### config.mk
export PLATFORM = asap7
export DESIGN_NAME = fetch_unit
export DESIGN_NICKNAME = d
export VERILOG_FILES = /design/src/rtl/fetch_unit_pkg.sv /design/src/rtl/fetch_unit_inst_fifo.sv /design/src/rtl/fetch_unit.sv
export SDC_FILE = /design/constraint.sdc
export NUM_CORES = 1
export LEC_CHECK = 0
export BUFFER_PORTS_ARGS = -buffer_cell BUFx2_ASAP7_75t_R
export CAP_MARGIN = 20
export CORE_MARGIN = 1.5
export CORE_UTILIZATION = 40
export CORNER = BC
export DETAILED_ROUTE_END_ITERATION = 10
export GPL_TIMING_DRIVEN = 0
export SYNTH_ARGS = -nofsm -noshare
export SYNTH_HDL_FRONTEND = slang
export SYNTH_SLANG_ARGS = --single-unit
export TNS_END_PERCENT = 30
### constraint.sdc
# times in ps, capacitances in fF
create_clock -name clk -period 360 [get_ports clk]
set_input_delay 0 -clock clk [delete_from_list [all_inputs] [get_ports clk]]
set_output_delay 0 -clock clk [all_outputs]
set_load 5 [all_outputs]
### src/rtl/fetch_unit_pkg.sv
// fetch_pkg: types and constants shared by the instruction fetch stage.
//   INST_W        instruction / address width
//   OP_HLT        opcode (bits [15:12]) that stops fetching
//   PC_INC        byte distance between consecutive instruction words
//   fetch_state_t memory-request FSM states
//   fetch_entry_t one instruction-queue entry {word, pc}
package fetch_pkg;

  localparam int unsigned INST_W = 16;
  localparam logic [3:0]  OP_HLT = 4'hF;
  localparam logic [15:0] PC_INC = 16'd2;

  typedef enum logic [1:0] {
    IDLE,
    REQ,
    WAIT
  } fetch_state_t;

  typedef struct packed {
    logic [INST_W-1:0] word;
    logic [INST_W-1:0] pc;
  } fetch_entry_t;

  function automatic logic is_hlt(input logic [INST_W-1:0] w);
    return w[INST_W-1 -: 4] == OP_HLT;
  endfunction

endpackage

### src/rtl/fetch_unit_inst_fifo.sv
// inst_fifo: DEPTH-entry queue of {word, pc} between memory and decode.
//   clk, rst_n  clock, synchronous active-low reset
//   flush       empty the queue; dominates push and pop
//   push        write push_data at the tail
//   pop         retire the head entry
//   head        current head entry (meaningful only when count != 0)
//   count       number of valid entries
//   full        count == DEPTH
module inst_fifo
  import fetch_pkg::*;
#(
  parameter int unsigned DEPTH = 2
) (
  input  logic                     clk,
  input  logic                     rst_n,
  input  logic                     flush,
  input  logic                     push,
  input  fetch_entry_t             push_data,
  input  logic                     pop,
  output fetch_entry_t             head,
  output logic [$clog2(DEPTH):0]   count,
  output logic                     full
);

  localparam int unsigned PW = $clog2(DEPTH);
  localparam logic [PW:0] FULL_CNT = (PW+1)'(DEPTH);

  fetch_entry_t  mem [DEPTH];
  logic [PW-1:0] wptr;
  logic [PW-1:0] rptr;

  always_ff @(posedge clk) begin
    if (!rst_n) begin
      wptr  <= '0;
      rptr  <= '0;
      count <= '0;
    end else if (flush) begin
      wptr  <= '0;
      rptr  <= '0;
      count <= '0;
    end else begin
      if (push) wptr <= wptr + PW'(1);
      if (pop)  rptr <= rptr + PW'(1);
      case ({push, pop})
        2'b10:   count <= count + (PW+1)'(1);
        2'b01:   count <= count - (PW+1)'(1);
        default: count <= count;
      endcase
    end
  end

  // Storage needs no reset: the top gates the head with count != 0.
  always_ff @(posedge clk) begin
    if (push && !flush) mem[wptr] <= push_data;
  end

  assign head = mem[rptr];
  assign full = (count == FULL_CNT);

endmodule

### src/rtl/fetch_unit.sv
// fetch_unit: instruction fetch stage feeding the opcode decoder.
//   clk, rst_n                         clock, synchronous active-low reset
//   mem_req/mem_addr/mem_gnt           one-outstanding request to instruction memory
//   mem_rvalid/mem_rdata               in-order read response
//   redirect/redirect_pc               taken branch: flush queue, restart at redirect_pc
//   inst_valid/inst/inst_pc/inst_pcinc queue head presented to decode
//   inst_ready                         decode accepts the head
//   halted                             sticky: HLT accepted by decode
module fetch_unit
  import fetch_pkg::*;
#(
  parameter int unsigned  DEPTH    = 2,
  parameter logic [15:0]  RESET_PC = 16'h0000
) (
  input  logic              clk,
  input  logic              rst_n,
  output logic              mem_req,
  output logic [INST_W-1:0] mem_addr,
  input  logic              mem_gnt,
  input  logic              mem_rvalid,
  input  logic [INST_W-1:0] mem_rdata,
  input  logic              redirect,
  input  logic [INST_W-1:0] redirect_pc,
  output logic              inst_valid,
  output logic [INST_W-1:0] inst,
  output logic [INST_W-1:0] inst_pc,
  output logic [INST_W-1:0] inst_pcinc,
  input  logic              inst_ready,
  output logic              halted
);

  localparam int unsigned CW = $clog2(DEPTH) + 1;

  fetch_state_t      state;
  logic [INST_W-1:0] pc;
  logic [INST_W-1:0] req_addr;
  logic              stop;
  logic              discard;

  logic              q_push;
  logic              q_pop;
  logic              q_full;
  logic [CW-1:0]     q_count;
  fetch_entry_t      q_head;
  fetch_entry_t      q_in;

  assign inst_valid = (q_count != '0);
  // A handshake in the same cycle as a redirect is squashed with the flush.
  assign q_pop      = inst_valid && inst_ready && !redirect;
  assign q_push     = (state == WAIT) && mem_rvalid && !discard && !redirect;
  assign q_in       = '{word: mem_rdata, pc: req_addr};

  assign inst       = inst_valid ? q_head.word : '0;
  assign inst_pc    = inst_valid ? q_head.pc   : '0;
  assign inst_pcinc = inst_pc + PC_INC;
  assign mem_addr   = req_addr;

  inst_fifo #(
    .DEPTH (DEPTH)
  ) u_fifo (
    .clk       (clk),
    .rst_n     (rst_n),
    .flush     (redirect),
    .push      (q_push),
    .push_data (q_in),
    .pop       (q_pop),
    .head      (q_head),
    .count     (q_count),
    .full      (q_full)
  );

  always_ff @(posedge clk) begin
    if (!rst_n) begin
      state    <= IDLE;
      pc       <= RESET_PC;
      req_addr <= RESET_PC;
      mem_req  <= 1'b0;
      stop     <= 1'b0;
      discard  <= 1'b0;
      halted   <= 1'b0;
    end else begin
      if (q_pop && is_hlt(q_head.word)) halted <= 1'b1;

      case (state)
        IDLE: begin
          // Only one request in flight, so a free slot now is still free
          // when its response returns.
          if (!stop && !redirect && !q_full) begin
            state    <= REQ;
            req_addr <= pc;
            mem_req  <= 1'b1;
          end
        end
        REQ: begin
          if (mem_gnt) begin
            state   <= WAIT;
            mem_req <= 1'b0;
          end
        end
        WAIT: begin
          if (mem_rvalid) begin
            state   <= IDLE;
            discard <= 1'b0;
            if (!discard && !redirect) begin
              pc <= req_addr + PC_INC;
              if (is_hlt(mem_rdata)) stop <= 1'b1;
            end
          end
        end
        default: begin
          state   <= IDLE;
          mem_req <= 1'b0;
        end
      endcase

      // The request in flight is never withdrawn; its response is dropped
      // instead. A response arriving with the redirect is dropped directly.
      if (redirect) begin
        pc   <= {redirect_pc[INST_W-1:1], 1'b0};
        stop <= 1'b0;
        if ((state == REQ) || ((state == WAIT) && !mem_rvalid)) discard <= 1'b1;
      end
    end
  end

endmodule

# --- Word-level counts from Yosys, hierarchy flattened ---
# Memory sizes are Yosys's and may differ from the RTL's. A register that Yosys moved wholly into a read port is not among the register bits.
# Index checks and enable logic that the tools add are counted.
# Widths: inputs -> output; s select.
op_classes:
  addsub: 6
  eq_ne: 10
  mux: 22
  bitwise: 2
  n_reduce_logical: 30
ops:
  columns: ["cell", "n"]
  rows:
  - ["$mux 16", 6]
  - ["$add 16x2->16 const B", 2]
  - ["$reduce_and 3->1", 4]
  - ["$logic_and 1x1->1", 11]
  - ["$mux 1", 10]
  - ["$reduce_bool 2->1", 5]
  - ["$eq 4x4->1 const B", 2]
  - ["$eq 2x2->1 const B", 3]
  - ["$mux 2", 3]
  - ["$ne 2x2->1 const B", 3]
  - ["$pmux 2 s3", 1]
  - ["$logic_not 1->1", 5]
  - ["$eq 2x1->1 const B", 2]
  - ["$pmux 2 s2", 1]
  - ["$reduce_and 4->1", 1]
  - ["$pmux 1 s3", 1]
  - ["$add 1x1->1 const B", 2]
  - ["$add 2x1->2 const B", 1]
  - ["$logic_not 2->1", 1]
  - ["$not 1->1", 2]
  - ["$reduce_and 2->1", 1]
  - ["$reduce_or 2->1", 1]
  - ["$sub 2x1->2 const B", 1]
  - ["$logic_or 1x1->1", 1]
totals:
  regBits: 42
  ram_bits: 64
  input_bits: 38
  output_inout_bits: 67
  elab_cells: 82
  memories: 1
memory_table:
  columns: ["name", "words", "width", "rd", "rd_ports_with_merged_regs", "write_ports", "line", "rtl"]
  rows:
  - ["u_fifo.mem", 2, 32, 1, 1, 1, "fetch_unit_inst_fifo.sv:28", "fetch_entry_t mem [DEPTH];"]

# --- Logic depth before layout (Yosys ltp) ---
# Gate-level depths: netlist of run 1.
depth:
  ltp_word: 7
  mapped_depth: 9
  depth_no_buf: 6

# --- By module ---
# Synthesis of run 1 repeated with hierarchy kept, for this count alone.
unflattened:
  hier_cells: 650
  hier_area_um2: 82.217
by_module_without_submodules:
  columns: ["module", "n_inst", "cells_each", "area_each_um2", "seq_area_each_um2"]
  rows:
  - ["inst_fifo", 1, 337, 44.863, 20.120]
  - ["fetch_unit", 1, 313, 37.354, 11.081]

# --- Least setup slack after synthesis of run 1 ---
# Ideal clock, no wire load.
synth_path:
  path_kind: "reg2out"
  startpoint: "register u_fifo.count[1]"
  endpoint: "output port inst_pcinc[15]"
  arrival_ps: 235.8
  t_required_ps: 360.0
  path_slack_ps: 124.2
  stages_incl_launch_ff: 9
  n_path_buf: 2
  path_cell_list: "DFFHQNx1 NAND2x1 OA211x2 BUFx2 AND3x4 AND3x1 BUFx3 AND5x1 XOR2x2"
synth_between:
  elab_chain_cells: 3
synth_rtl:
  columns: ["item", "line", "rtl"]
  rows:
  - ["start: declaration", "fetch_unit_inst_fifo.sv:21", "output logic [$clog2(DEPTH):0] count,"]
  - ["start signal: assignment", "fetch_unit_inst_fifo.sv:45", "2'b10: count <= count + (PW+1)'(1);"]
  - ["start signal: assignment", "fetch_unit_inst_fifo.sv:46", "2'b01: count <= count - (PW+1)'(1);"]
  - ["start signal: assignment", "fetch_unit_inst_fifo.sv:47", "default: count <= count;"]
  - ["$reduce_bool 2->1", "fetch_unit.sv:47", "assign inst_valid = (q_count != '0);"]
  - ["$mux 16", "fetch_unit.sv:54", "assign inst_pc = inst_valid ? q_head.pc : '0;"]
  - ["via inst_pc[3]", "fetch_unit.sv:26", "output logic [INST_W-1:0] inst_pc,"]
  - ["$add 16x2->16", "fetch_unit.sv:55", "assign inst_pcinc = inst_pc + PC_INC;"]
  - ["end: declaration", "fetch_unit.sv:27", "output logic [INST_W-1:0] inst_pcinc,"]
# The timed path passes the listed nets, and every way through them passes these cells.

# --- Final worst setup path of run 1 ---
layout_path:
  startpoint: "register u_fifo.count[1]"
  endpoint: "output port inst_pcinc[15]"
layout_between:
  elab_chain_cells: 3
layout_rtl:
  columns: ["item", "line"]
  rows:
  - ["$reduce_bool 2->1", "fetch_unit.sv:47"]
  - ["$mux 16", "fetch_unit.sv:54"]
  - ["$add 16x2->16", "fetch_unit.sv:55"]
# Every way passes these cells.

==> results of run 1 <==
==> final cells by class <==
class / count / area [um2]
plain buffers: 51 / 3.88
clock buffers: 13 / 1.78
repair buffers: 238 / 17.4
well taps: 100 / 2.92
flip-flops and latches: 107 / 31.2
inverters: 69 / 3.05
multi-input cells: 385 / 38.9
fillers: 992 / 87.4
clock inverters: 2 / 0.175
==> worst max path at each step <==
stage	start	endpoint	slack [ps]	depth (start not counted)
global route	u_fifo.count[1]	inst_pcinc[15]	35	9
CTS	u_fifo.count[1]	inst_pcinc[15]	44	9
detailed placement	u_fifo.count[1]	inst_pcinc[15]	102	9
floorplan	u_fifo.count[1]	inst_pcinc[15]	124	8
global placement	u_fifo.count[1]	inst_pcinc[15]	101	9
finish	u_fifo.count[1]	inst_pcinc[15]	46	9
==> metal layers <==
layer	up-vias	wire length (um)	GRT usage [%]
M7	-	0	0
M1	2502	-	-
M2	3300	740	17.9
M4	59	175	2.34
M3	335	876	16.0
M5	0	60	2.09
M6	0	0	0
==> cell families (layout without fill, tap and decap cells) <==
family / after synthesis / in the layout / synth area share, %
AO/OA/AOI/OAI: 165 / 165 / 22.6
AND/OR/NAND/NOR: 197 / 197 / 23.0
flip-flops: 107 / 107 / 40.5
buffers and inverters: 120 / 373 / 8.99
XOR/XNOR: 23 / 23 / 4.83
==> cell usage after synthesis, drive strengths merged <==
library cell and count:
NOR2 19, DFFHQN 107, OR2 19, AND2 37, AO32 3, NAND3 1
AOI211 1, OA211 54, AND5 2, NAND2 81, XNOR2 13, AO222 1
OA21 44, AND4 4, AO21 46, XOR2 10, AND3 17, AO22 2
OAI21 14, OR5 3, OR4 3, INV 69, OR3 11, BUF 51
==> tightest hold or removal path: cells and delay by family <==
kind | cells | cell delay (ps)
AND/OR/NAND/NOR | 1 | 12
buffers and inverters | 3 | 37
AO/OA/AOI/OAI | 1 | 15
==> per-stage QoR <==
stage                     area, um2  hold slack (ps)
final                          99.2             1.41
after global routing           99.2           0.0293
after CTS                      99.1            0.248
after detailed placement       87.4             16.8
after global placement         87.4             16.8
after floorplan                77.0             3.58
==> sequential cells by signal, summed over array words and instances (netlist names), named ones only <==
signal,cells
u_fifo.mem,64
mem_addr,16
pc,16
state,2
u_fifo.count,2
discard,1
halted,1
mem_req,1
stop,1
u_fifo.rptr,1
u_fifo.wptr,1
==> power by group through the flow <==
stage                     Clock (mW)  Combinational (mW)  Sequential (mW)
final                          0.282               0.273            0.595
after global routing           0.298               0.286            0.598
after CTS                      0.285               0.273            0.594
after detailed placement           0               0.231            0.613
after global placement             0               0.229            0.612
after floorplan                    0               0.193            0.608
==> timing repair <==
| action | CTS | global route |
|---|---|---|
| setup buffers | 0 | 0 |
| endpoints found under the hold margin | 60 | 2 |
| hold buffers | 134 | 1 |
==> impl_summary.md, run 1 <==
Clock tree
The H-tree was split into 3 levels. In this run, CTS created clock tree buffers numbering 9. Gates resized during post-CTS repair numbered 0.

The number of buffers on the longest clock path is 2. The post-CTS clock slew at the launch and capture registers of the worst setup and hold paths is 24 ps. The root buffer cell is BUFx4. TritonCTS built the clock tree. Clock latency on the worst-skew pair, taken at its later pin, is 51 ps. The TritonCTS sink count is 107.

Logic synthesis
Sorting the synthesized cells by area gives the leading types as DFFHQNx1 (41%), NAND2x1 (9.2%), OA211x2 (8.2%). Summed over its instances, the top area cell type makes up 40.5% of the synthesized netlist area. The count of state elements after synthesis is 107. The distinct cell type count after synthesis is 32. The synthesized netlist net count is 650. Summing the sequential cell areas from Yosys gives 40.5% of the chip area.

The number of warnings issued by yosys is 1. Synthesis handed over a netlist of 612 instances. DFFHQNx1 takes more of the synthesized area than any other cell.

The post-synthesis instance area is 77.0 um2. The mean post-synth cell area is 0.126 um2.

Timing
The hold violation total from the final report is 0. Timing would allow up to 3.18 GHz. Setup repair after global routing left no endpoint under its margin. For the pin with the worst max-slew slack, the measured transition is 48.4 ps. The worst slew margin relative to its limit is 84.9%. The final-report setup violation count is 0. The number of pins with negative max-slew slack in the final report is 0.

Across the routed clock network, the largest skew measured is 3.96 ps. Counting I/O delays and the setup requirement, the final critical path takes 314 ps. The summed negative setup slack over all endpoints is 0 ps. In the finished design, the share of the clock period the worst path needs comes to 87.3%. The least setup slack across all paths after layout is 45.8 ps.

Final layout
The top cell types in the final layout, fill and taps aside, are BUFx2 (285), DFFHQNx1 (107), NAND2x1 (81). The final-stage net count is 899. Cells fill 53.2% of the core in the end. The repair_antennas step left the layout with diodes totalling 0.

The number of cells in the finished layout apart from fillers is 965. In the final layout, the share of cells above drive strength 1 is 56.0%. The area growth from synthesis to layout is 28.9%.

Leaving out fill and tap cells, the most frequent cell in the layout is BUFx2.

Status
The flow ran to the end, and the final reports show no timing, DRC or antenna violations.

Hold path
For hold timing, the worst endpoint is state[1]. The path class of the tightest hold or removal check is in2reg. The worst hold path begins at mem_gnt. Counting instances, the worst hold path has a depth of 5.

Detailed routing
The total via count after detailed routing is 6196. The post-detailed-route count of antenna-violating nets is 0. Dividing the detail-routed via count by the number of cells gives 6.42. The initial DRC count is 131. The first TritonRoute pass finished after 4 iterations. After detailed routing, the number of remaining DRC violations is 0. The final routed wire length divided by cell count is 1.92 um. The routed wire length is 1850 um.

Global route
The global router's overall resource usage is 7.90%. The total global routing overflow is 0. The via count of the first global-routing pass was 5902. The global-route wire length before repair is 2910 um. The largest net degree at the start of global routing is 17.

Worst setup path
STA classifies the critical path startpoint as a flip-flop. For the worst setup path, the data arrival time is 314 ps. The worst register-to-register path has a setup slack of 103 ps.

In this design, the stage delay of the slowest critical-path cell is 52 ps. The worst-case reg-to-reg path depth is 9. In this run the critical register-to-register path is launched from state[1]. The category of the worst setup path capture point is an output port.

Of all nets on the critical path, the largest fanout is 9. The signal on the critical path passes through NAND2x1, OA211x2, BUFx2, AND3x4, AND3x1, BUFx3, AND5x1, XOR2x2, BUFx2. The endpoint identified for the worst register-to-register timing path is u_fifo.mem[1][23].

The largest delay contributor family on the critical path is simple AND/OR/NAND/NOR gates. The most frequent cell on the critical path is BUFx2. The number of buffers and inverters on the critical path is 3.

The critical path in this run is classified as reg2out. The critical path's slowest cell is DFFHQNx1. STA puts the critical path data required time at 360 ps.

Floorplan
The floorplan has 50 rows. The starting density of the core is 41.3%. In this run the horizontal extent of the chip is 16.9 um. After floorplanning, the core was sized to cover 187 um2. Measured along the y axis, the die boundary spans 16.9 um.

The top-level I/O count is 105. The floorplan step defined a die boundary enclosing 285 um2.

Power
Of the total power, the clock network draws 24.6%. Power spread over the standard cell area amounts to 11600 mW/mm2. The relative contribution of combinational cells to total power is 23.7%. The internal cell power is 0.833 mW. The leakage dissipation is 68.2 nW.

The post-route total power is 1.15 mW. The share of total power in sequential cells is 51.7%. For this design the total switching power over the nets is 0.317 mW. The switching power as a share of total power is 27.6%. The peak supply drop is 3.35 mV.

Placed design
Detailed placement ended at an HPWL of 1320 um. The global placer's final weighted congestion is 0.546. The setup slack after placement is 102 ps. The number of buffer cells added on primary ports is 103. The cell total after placement is 815.

Run
The count of maximum capacitance violations is 0.
No activity file was read; power rests on OpenSTA's default activity.
==> run 2, diff against run 1 <==
Settings changed: CTS_BUF_LIST set to BUFx8_ASAP7_75t_R.
==> run 2 against run 1 <==
Against the previous run: via count decreased by 1.4%; power increased by 0.22%; register-to-register slack improved by 2 ps; combinational power decreased by 3%; first-iteration DRC count decreased by 15%; critical path depth unchanged; design area decreased by 1.7%; worst hold slack got worse by 0.21 ps; clock power increased by 2%; highest routed layer unchanged; die area unchanged.
==> impl_summary.md, run 2 (same netlist as run 1, synthesis figures left out) <==
Placed design
The setup slack after placement was 102 ps (unchanged). The global placer's final weighted congestion was 0.546 (unchanged). The number of buffer cells added on primary ports was 103 (unchanged). The placed wire-length estimate is 1320 um (unchanged).

Global route
The total global routing overflow is 0 (unchanged). The global router's overall resource usage came to 7.68% (was 7.90%). The via count of the first global-routing pass is 5766 (was 5902). The largest net degree at the start of global routing came to 17 (unchanged). The global-route wire length before repair is 2830 um (was 2910 um).

Floorplan
The top-level I/O count was 105 (unchanged). The area of the placeable core was 187 um2 (unchanged). The starting density of the core is 41.3% (unchanged). The vertical extent of the die was 16.9 um (unchanged). The count of standard-cell rows came to 50 (unchanged). The width of the chip came to 16.9 um (unchanged). The area enclosed by the die boundary came to 285 um2 (unchanged).

Worst setup path
The register-to-register setup slack is 105 ps (was 103 ps). The category of the worst setup path capture point is an output port (unchanged). The worst endpoint required time is 360 ps (about the same). The largest delay contributor family on the critical path is simple AND/OR/NAND/NOR gates (unchanged).

The endpoint arrival time on the critical path came to 304 ps (was 314 ps). The type of element launching the critical path was a flip-flop (unchanged). The critical path's slowest cell is DFFHQNx1 (unchanged). The most frequent cell on the critical path is BUFx2 (unchanged).

The largest fanout on the critical path is 9 (unchanged). The longest individual stage delay on the worst path is 50 ps (was 52 ps). The start-to-end type of the worst setup path is reg2out (unchanged). The number of buffers and inverters on the critical path is 3 (unchanged). Cell-by-cell listing of the critical path: NAND2x1, OA211x2, BUFx2, AND3x4, AND3x1, BUFx3, AND5x1, XOR2x2, BUFx2 (unchanged).

Timing
The number of pins with negative max-slew slack in the final report came to 0 (unchanged). The worst clock skew on the final layout came to 2.92 ps (was 3.96 ps). The worst slew margin relative to its limit is 84.4% (was 84.9%). RSZ-0062 raised after global routing: no (unchanged). The hold violation total from the final report is 0 (unchanged). The fraction of the cycle the final worst path needs came to 84.5% (was 87.3%). The peak clock frequency supported by timing came to 3.29 GHz (was 3.18 GHz). The summed negative setup slack over all endpoints came to 0 ps (unchanged). The transition time at the pin with the least slew margin is 49.8 ps (was 48.4 ps). The final-report setup violation count is 0 (unchanged). The least setup slack across all paths after layout is 55.9 ps (was 45.8 ps). The time the worst path needs with I/O delays and setup is 304 ps (was 314 ps).

Final layout
The number of fill cells in the layout is 978 (was 992). The most common cell after layout, fill and taps aside was BUFx2 (unchanged). The register ranked first by flip-flop count is u_fifo.mem (unchanged). Top library cells by usage in the layout, fill and taps aside: BUFx2 (258), DFFHQNx1 (107), NAND2x1 (81) (was BUFx2 (285), DFFHQNx1 (107), NAND2x1 (81)). The number of flip-flops in the largest register is 64 (unchanged). The share of post-route cells with drive strength above 1 is 54.5% (was 56.0%). The number of diodes added for antenna fixing is 0 (unchanged). The final-stage net count came to 873 (was 899). The area growth from synthesis to layout is 26.6% (was 28.9%).

Detailed routing
The number of design rule violations left after detail routing came to 0 (unchanged). The post-detailed-route count of antenna-violating nets is 0 (unchanged). The total iterations of the first detailed-routing run came to 4 (unchanged). The routed wire length is 1820 um (was 1850 um). The via count normalized by instance count is 6.51 (was 6.42). The initial DRC count came to 111 (was 131).

The final routed wire length divided by cell count was 1.94 um (was 1.92 um). The total via count after detailed routing is 6109 (was 6196).

Clock tree
The worst-skew pair later-pin latency came to 42 ps (was 51 ps). The root buffer cell is BUFx8 (was BUFx4). The TritonCTS clock tree is done (unchanged). The number of levels in the clock H-tree is 3 (unchanged). The TritonCTS buffer count is 9 (unchanged). The post-CTS clock slew at the launch and capture registers of the worst setup and hold paths was 15 ps (was 24 ps).

The number of buffers on the longest clock path is 2 (unchanged). The post-cts gate resize count is 0 (unchanged). The TritonCTS sink count is 107 (unchanged).

Run
The count of maximum capacitance violations is 0 (unchanged).

Hold path
The classification of the worst-slack hold path is in2reg (unchanged).

Status
Status: complete, no violations (unchanged).

Power
The total power divided by cell area is 11800 mW/mm2 (was 11600 mW/mm2). The leakage dissipation is 67.2 nW (was 68.2 nW). The peak supply drop was 3.08 mV (was 3.35 mV).
[run 2: cell count changes in the layout (fill, tap and decap cells not counted), sizes merged]
cell,change
BUF,-29
INV,+3
[run 2: cell type report]
type / instances / area, um2 / area share, %
tap: 100 / 2.92 / 2.99
clock buffer: 10 / 1.75 / 1.79
multi-input combinational: 385 / 38.9 / 39.9
clock inverter: 5 / 0.365 / 0.374
sequential: 107 / 31.2 / 32.0
inverter: 69 / 3.05 / 3.13
timing repair buffer: 212 / 15.5 / 15.9
buffer: 51 / 3.88 / 3.98
[run 2: final timing paths]
check	start	endpoint	cells after the start
worst min register to register	u_fifo.mem[1][1]	u_fifo.mem[1][1]	2
worst max register to register	state[1]	u_fifo.mem[1][20]	9
worst min-delay path	rst_n	stop	4
worst max-delay path	u_fifo.count[1]	inst_pcinc[15]	9
[run 2: worst register-to-register path, delay by kind of cell, from the launching register on]
kind | cells | stage delay, ps
buf+inv | 5 | 109
simple gates | 3 | 84
compound gates | 1 | 19
flops | 1 | 34
[run 2: metal layers]
metal	wire length, um	global-route usage [%]	vias to the layer above
M1	-	-	2450
M2	731	17.6	3264
M3	860	15.4	332
M4	163	2.06	63
M5	61	2.23	0
M6	0	0	0
M7	0	0	-
[run 2: stage by stage]
stage	area, um2	utilization, %	std cells	hold WS [ps]	power [mW]
floorplan	77.0	-	612	3.58	0.802
global placement	87.4	46.8	815	16.8	0.841
detailed placement	87.4	46.8	815	16.8	0.843
CTS	97.5	52.2	939	0.144	1.16
global route	97.5	52.2	939	0.165	1.18
finish	97.5	52.2	939	1.20	1.15
[run 2: repair_timing]
| item | 4_1_cts | 5_1_grt |
|---|---|---|
| setup buffers | 0 | 0 |
| hold buffers | 109 | 0 |
| endpoints found under the hold margin | 57 | 0 |
[run 2: report_power, final]
part           leakage [nW]  switching [mW]  total (mW)  internal, mW
Sequential             16.5          0.0527       0.598         0.545
Clock                  1.77           0.156       0.289         0.133
Combinational          48.9           0.110       0.266         0.156
==> run 3, diff against run 2 <==
Clock period 360 ps to 300 ps, I/O delays scaled along.
==> run 3 against run 2 <==
Against the previous run: setup slack lost 46 ps; clock-buffer cell count is the same; flip-flop and latch count is the same; die area is the same; cell count grew 0.11%; sequential power grew 20%; clock skew shrank 0.15 ps; first-iteration DRC count grew 14%; design area grew 0.19%; worst hold slack gained 0.13 ps; register-to-register slack lost 60 ps; critical path type unchanged; critical endpoint unchanged; largest power group unchanged.
==> impl_summary.md, run 3 (same netlist as run 1, synthesis figures left out) <==
Hold path
The classification of the worst-slack hold path is in2reg (unchanged).

Power
The peak supply drop is 3.69 mV (was 3.08 mV). The share of total power in sequential cells is 51.9% (about the same). The share of total power in the clock network was 25.1% (about the same). The net switching power was 0.383 mW (was 0.319 mW). The relative contribution of combinational cells to total power is 23.1% (about the same). The switching power as a share of total power is 27.7% (about the same). The leakage dissipation is 67.5 nW (was 67.2 nW). The internal cell power was 1.00 mW (was 0.834 mW).

The total power divided by cell area came to 14200 mW/mm2 (was 11800 mW/mm2).

Global route
The total global routing overflow is 0 (unchanged). The global router's overall resource usage was 7.69% (was 7.68%). The largest net degree at the start of global routing is 17 (unchanged). The global-route wire length before repair is 2830 um (about the same). The via count of the first global-routing pass came to 5773 (was 5766).

Detailed routing
The initial DRC count is 126 (was 111). The total via count after detailed routing is 6118 (was 6109). The routed length on M4 is 165 um (was 163 um).

The total iterations of the first detailed-routing run was 4 (unchanged). The via count normalized by instance count came to 6.51 (about the same). The number of design rule violations left after detail routing is 0 (unchanged). The final routed wire length divided by cell count was 1.93 um (was 1.94 um). The M3 wirelength from detailed routing is 859 um (was 860 um). The routed wire length is 1820 um (about the same). The post-detailed-route count of antenna-violating nets was 0 (unchanged). The M2 wire length is 728 um (was 731 um).

Final layout
The most common cell after layout, fill and taps aside was BUFx2 (unchanged). The number of fill cells in the layout came to 980 (was 978). The number of diodes added for antenna fixing is 0 (unchanged). The sequential cell area is 31.2 um2 (about the same). The share of post-route cells with drive strength above 1 was 54.9% (was 54.5%). The area used by multi-input combinational logic is 38.9 um2 (about the same). The area growth from synthesis to layout was 26.9% (was 26.6%). The final-stage net count came to 874 (was 873).

The number of flip-flops in the largest register is 64 (unchanged). The register ranked first by flip-flop count was u_fifo.mem (unchanged). The core utilization of the finished layout is 52.3% (was 52.2%). Top library cells by usage in the layout, fill and taps aside: BUFx2 (258), DFFHQNx1 (105), NAND2x1 (80) (was BUFx2 (258), DFFHQNx1 (107), NAND2x1 (81)).

Floorplan
The area enclosed by the die boundary is 285 um2 (unchanged). The top-level I/O count came to 105 (unchanged). The count of standard-cell rows is 50 (unchanged). The vertical extent of the die came to 16.9 um (unchanged).

The starting density of the core is 41.3% (unchanged). The area of the placeable core is 187 um2 (unchanged). The width of the chip was 16.9 um (unchanged).

Clock tree
The worst-skew pair later-pin latency was 42 ps (about the same). The TritonCTS sink count came to 107 (unchanged). The number of buffers on the longest clock path is 2 (unchanged).

The TritonCTS buffer count came to 9 (unchanged). The number of levels in the clock H-tree is 3 (unchanged). The root buffer cell is BUFx8 (unchanged). The post-CTS clock slew at the launch and capture registers of the worst setup and hold paths is 15 ps (about the same). The TritonCTS clock tree is done (unchanged).

Timing
The worst slew margin relative to its limit came to 84.6% (was 84.4%). The final-report setup violation count is 0 (unchanged). RSZ-0062 raised after global routing: no (unchanged).

The hold violation total from the final report is 0 (unchanged). The final hold slack was 1.34 ps (was 1.20 ps). The peak clock frequency supported by timing is 3.45 GHz.

The number of pins with negative max-slew slack in the final report is 0 (unchanged). The transition time at the pin with the least slew margin was 49.2 ps (was 49.8 ps). The summed negative setup slack over all endpoints was 0 ps (unchanged). The fraction of the cycle the final worst path needs is 96.7%. The time the worst path needs with I/O delays and setup is 290 ps.

The worst clock skew on the final layout is 2.78 ps (was 2.92 ps).

Placed design
The placed wire-length estimate is 1320 um (unchanged). The number of buffer cells added on primary ports is 103 (unchanged). The global placer's final weighted congestion came to 0.546 (unchanged).

Worst setup path
The largest fanout on the critical path is 9 (unchanged). The start point of the critical path is u_fifo.count[0] (was u_fifo.count[1]). The start-to-end type of the worst setup path is reg2out (unchanged). The type of element launching the critical path is a flip-flop (unchanged). The capturing point of the worst reg2reg path was u_fifo.mem[1][25] (was u_fifo.mem[1][20]). The category of the worst setup path capture point is an output port (unchanged). The register-to-register setup slack was 45 ps (was 105 ps).

The endpoint arrival time on the critical path is 290 ps (was 304 ps). The worst endpoint required time came to 300 ps (was 360 ps). The end of the critical path is inst_pcinc[15] (unchanged). The worst-case reg-to-reg path depth is 9 (unchanged). The startpoint of the most critical register-to-register path is state[1] (unchanged).

Run
The count of maximum capacitance violations was 0 (unchanged).

Status
Status: complete, no violations (unchanged).
## run 3: changes by cell type in the layout (fill, tap and decap cells not counted), sizes merged
cell	delta
BUF	+1
## run 3: how the worst min path moves through the flow
| stage | endpoint | cells past startpoint | from |
|---|---|---|---|
| after floorplan | u_fifo.mem[1][16] | 1 | mem_rdata[0] |
| after global placement | u_fifo.mem[1][26] | 2 | mem_rdata[10] |
| after detailed placement | u_fifo.mem[1][26] | 2 | mem_rdata[10] |
| after CTS | state[1] | 5 | mem_rvalid |
| after global routing | pc[11] | 4 | redirect_pc[11] |
| final | state[1] | 5 | mem_rvalid |
## run 3: cell type report
class                      count  area share (%)
buffer                        51            3.97
clock buffer                  10            1.79
clock inverter                 5           0.373
inverter                      69            3.13
multi-input combinational    385            39.9
sequential                   107            32.0
tap                          100            2.99
timing repair buffer         213            15.9
## run 3: power by group through the flow
| stage | Clock (mW) | Sequential (mW) | Combinational (mW) |
|---|---|---|---|
| after global placement | 0 | 0.734 | 0.274 |
| after detailed placement | 0 | 0.735 | 0.277 |
| after global routing | 0.365 | 0.721 | 0.334 |
| final | 0.347 | 0.717 | 0.319 |
| after CTS | 0.350 | 0.718 | 0.319 |
| after floorplan | 0 | 0.730 | 0.232 |
## run 3: worst max-delay path, stage by stage, from the launching register on
cell,delay (ps)
DFFHQNx2,52
NAND2x2,19
OA211x2,24
BUFx2,16
AND3x4,23
AND3x1,19
BUFx3,19
AND5x1,29
XOR2x2,25
BUFx2,19
## run 3: metal layers
metal / track usage, % / part of all wire [%]
M7: 0 / 0
M6: 0 / 0
M5: 2.23 / 3.4
M4: 2.06 / 9.1
M3: 15.5 / 47
M2: 17.6 / 40
## run 3: repair_timing
| action | 4_1_cts | 5_1_grt |
|---|---|---|
| setup buffers | 0 | 1 |
| hold buffers | 109 | 0 |
| endpoints found under the setup margin | 3 | 3 |
| hold endpoints to repair | 57 | 0 |
| resized for setup | 1 | 3 |
## run 3: per-stage QoR
stage               setup slack (ps)  instances  total power [mW]  instance area, um2
floorplan                       64.2        612             0.962                77.0
global placement                41.5        815              1.01                87.4
detailed placement              41.8        815              1.01                87.4
CTS                            0.577        939              1.39                97.5
global route                   0.256        940              1.42                97.7
finish                          9.89        940              1.38                97.7
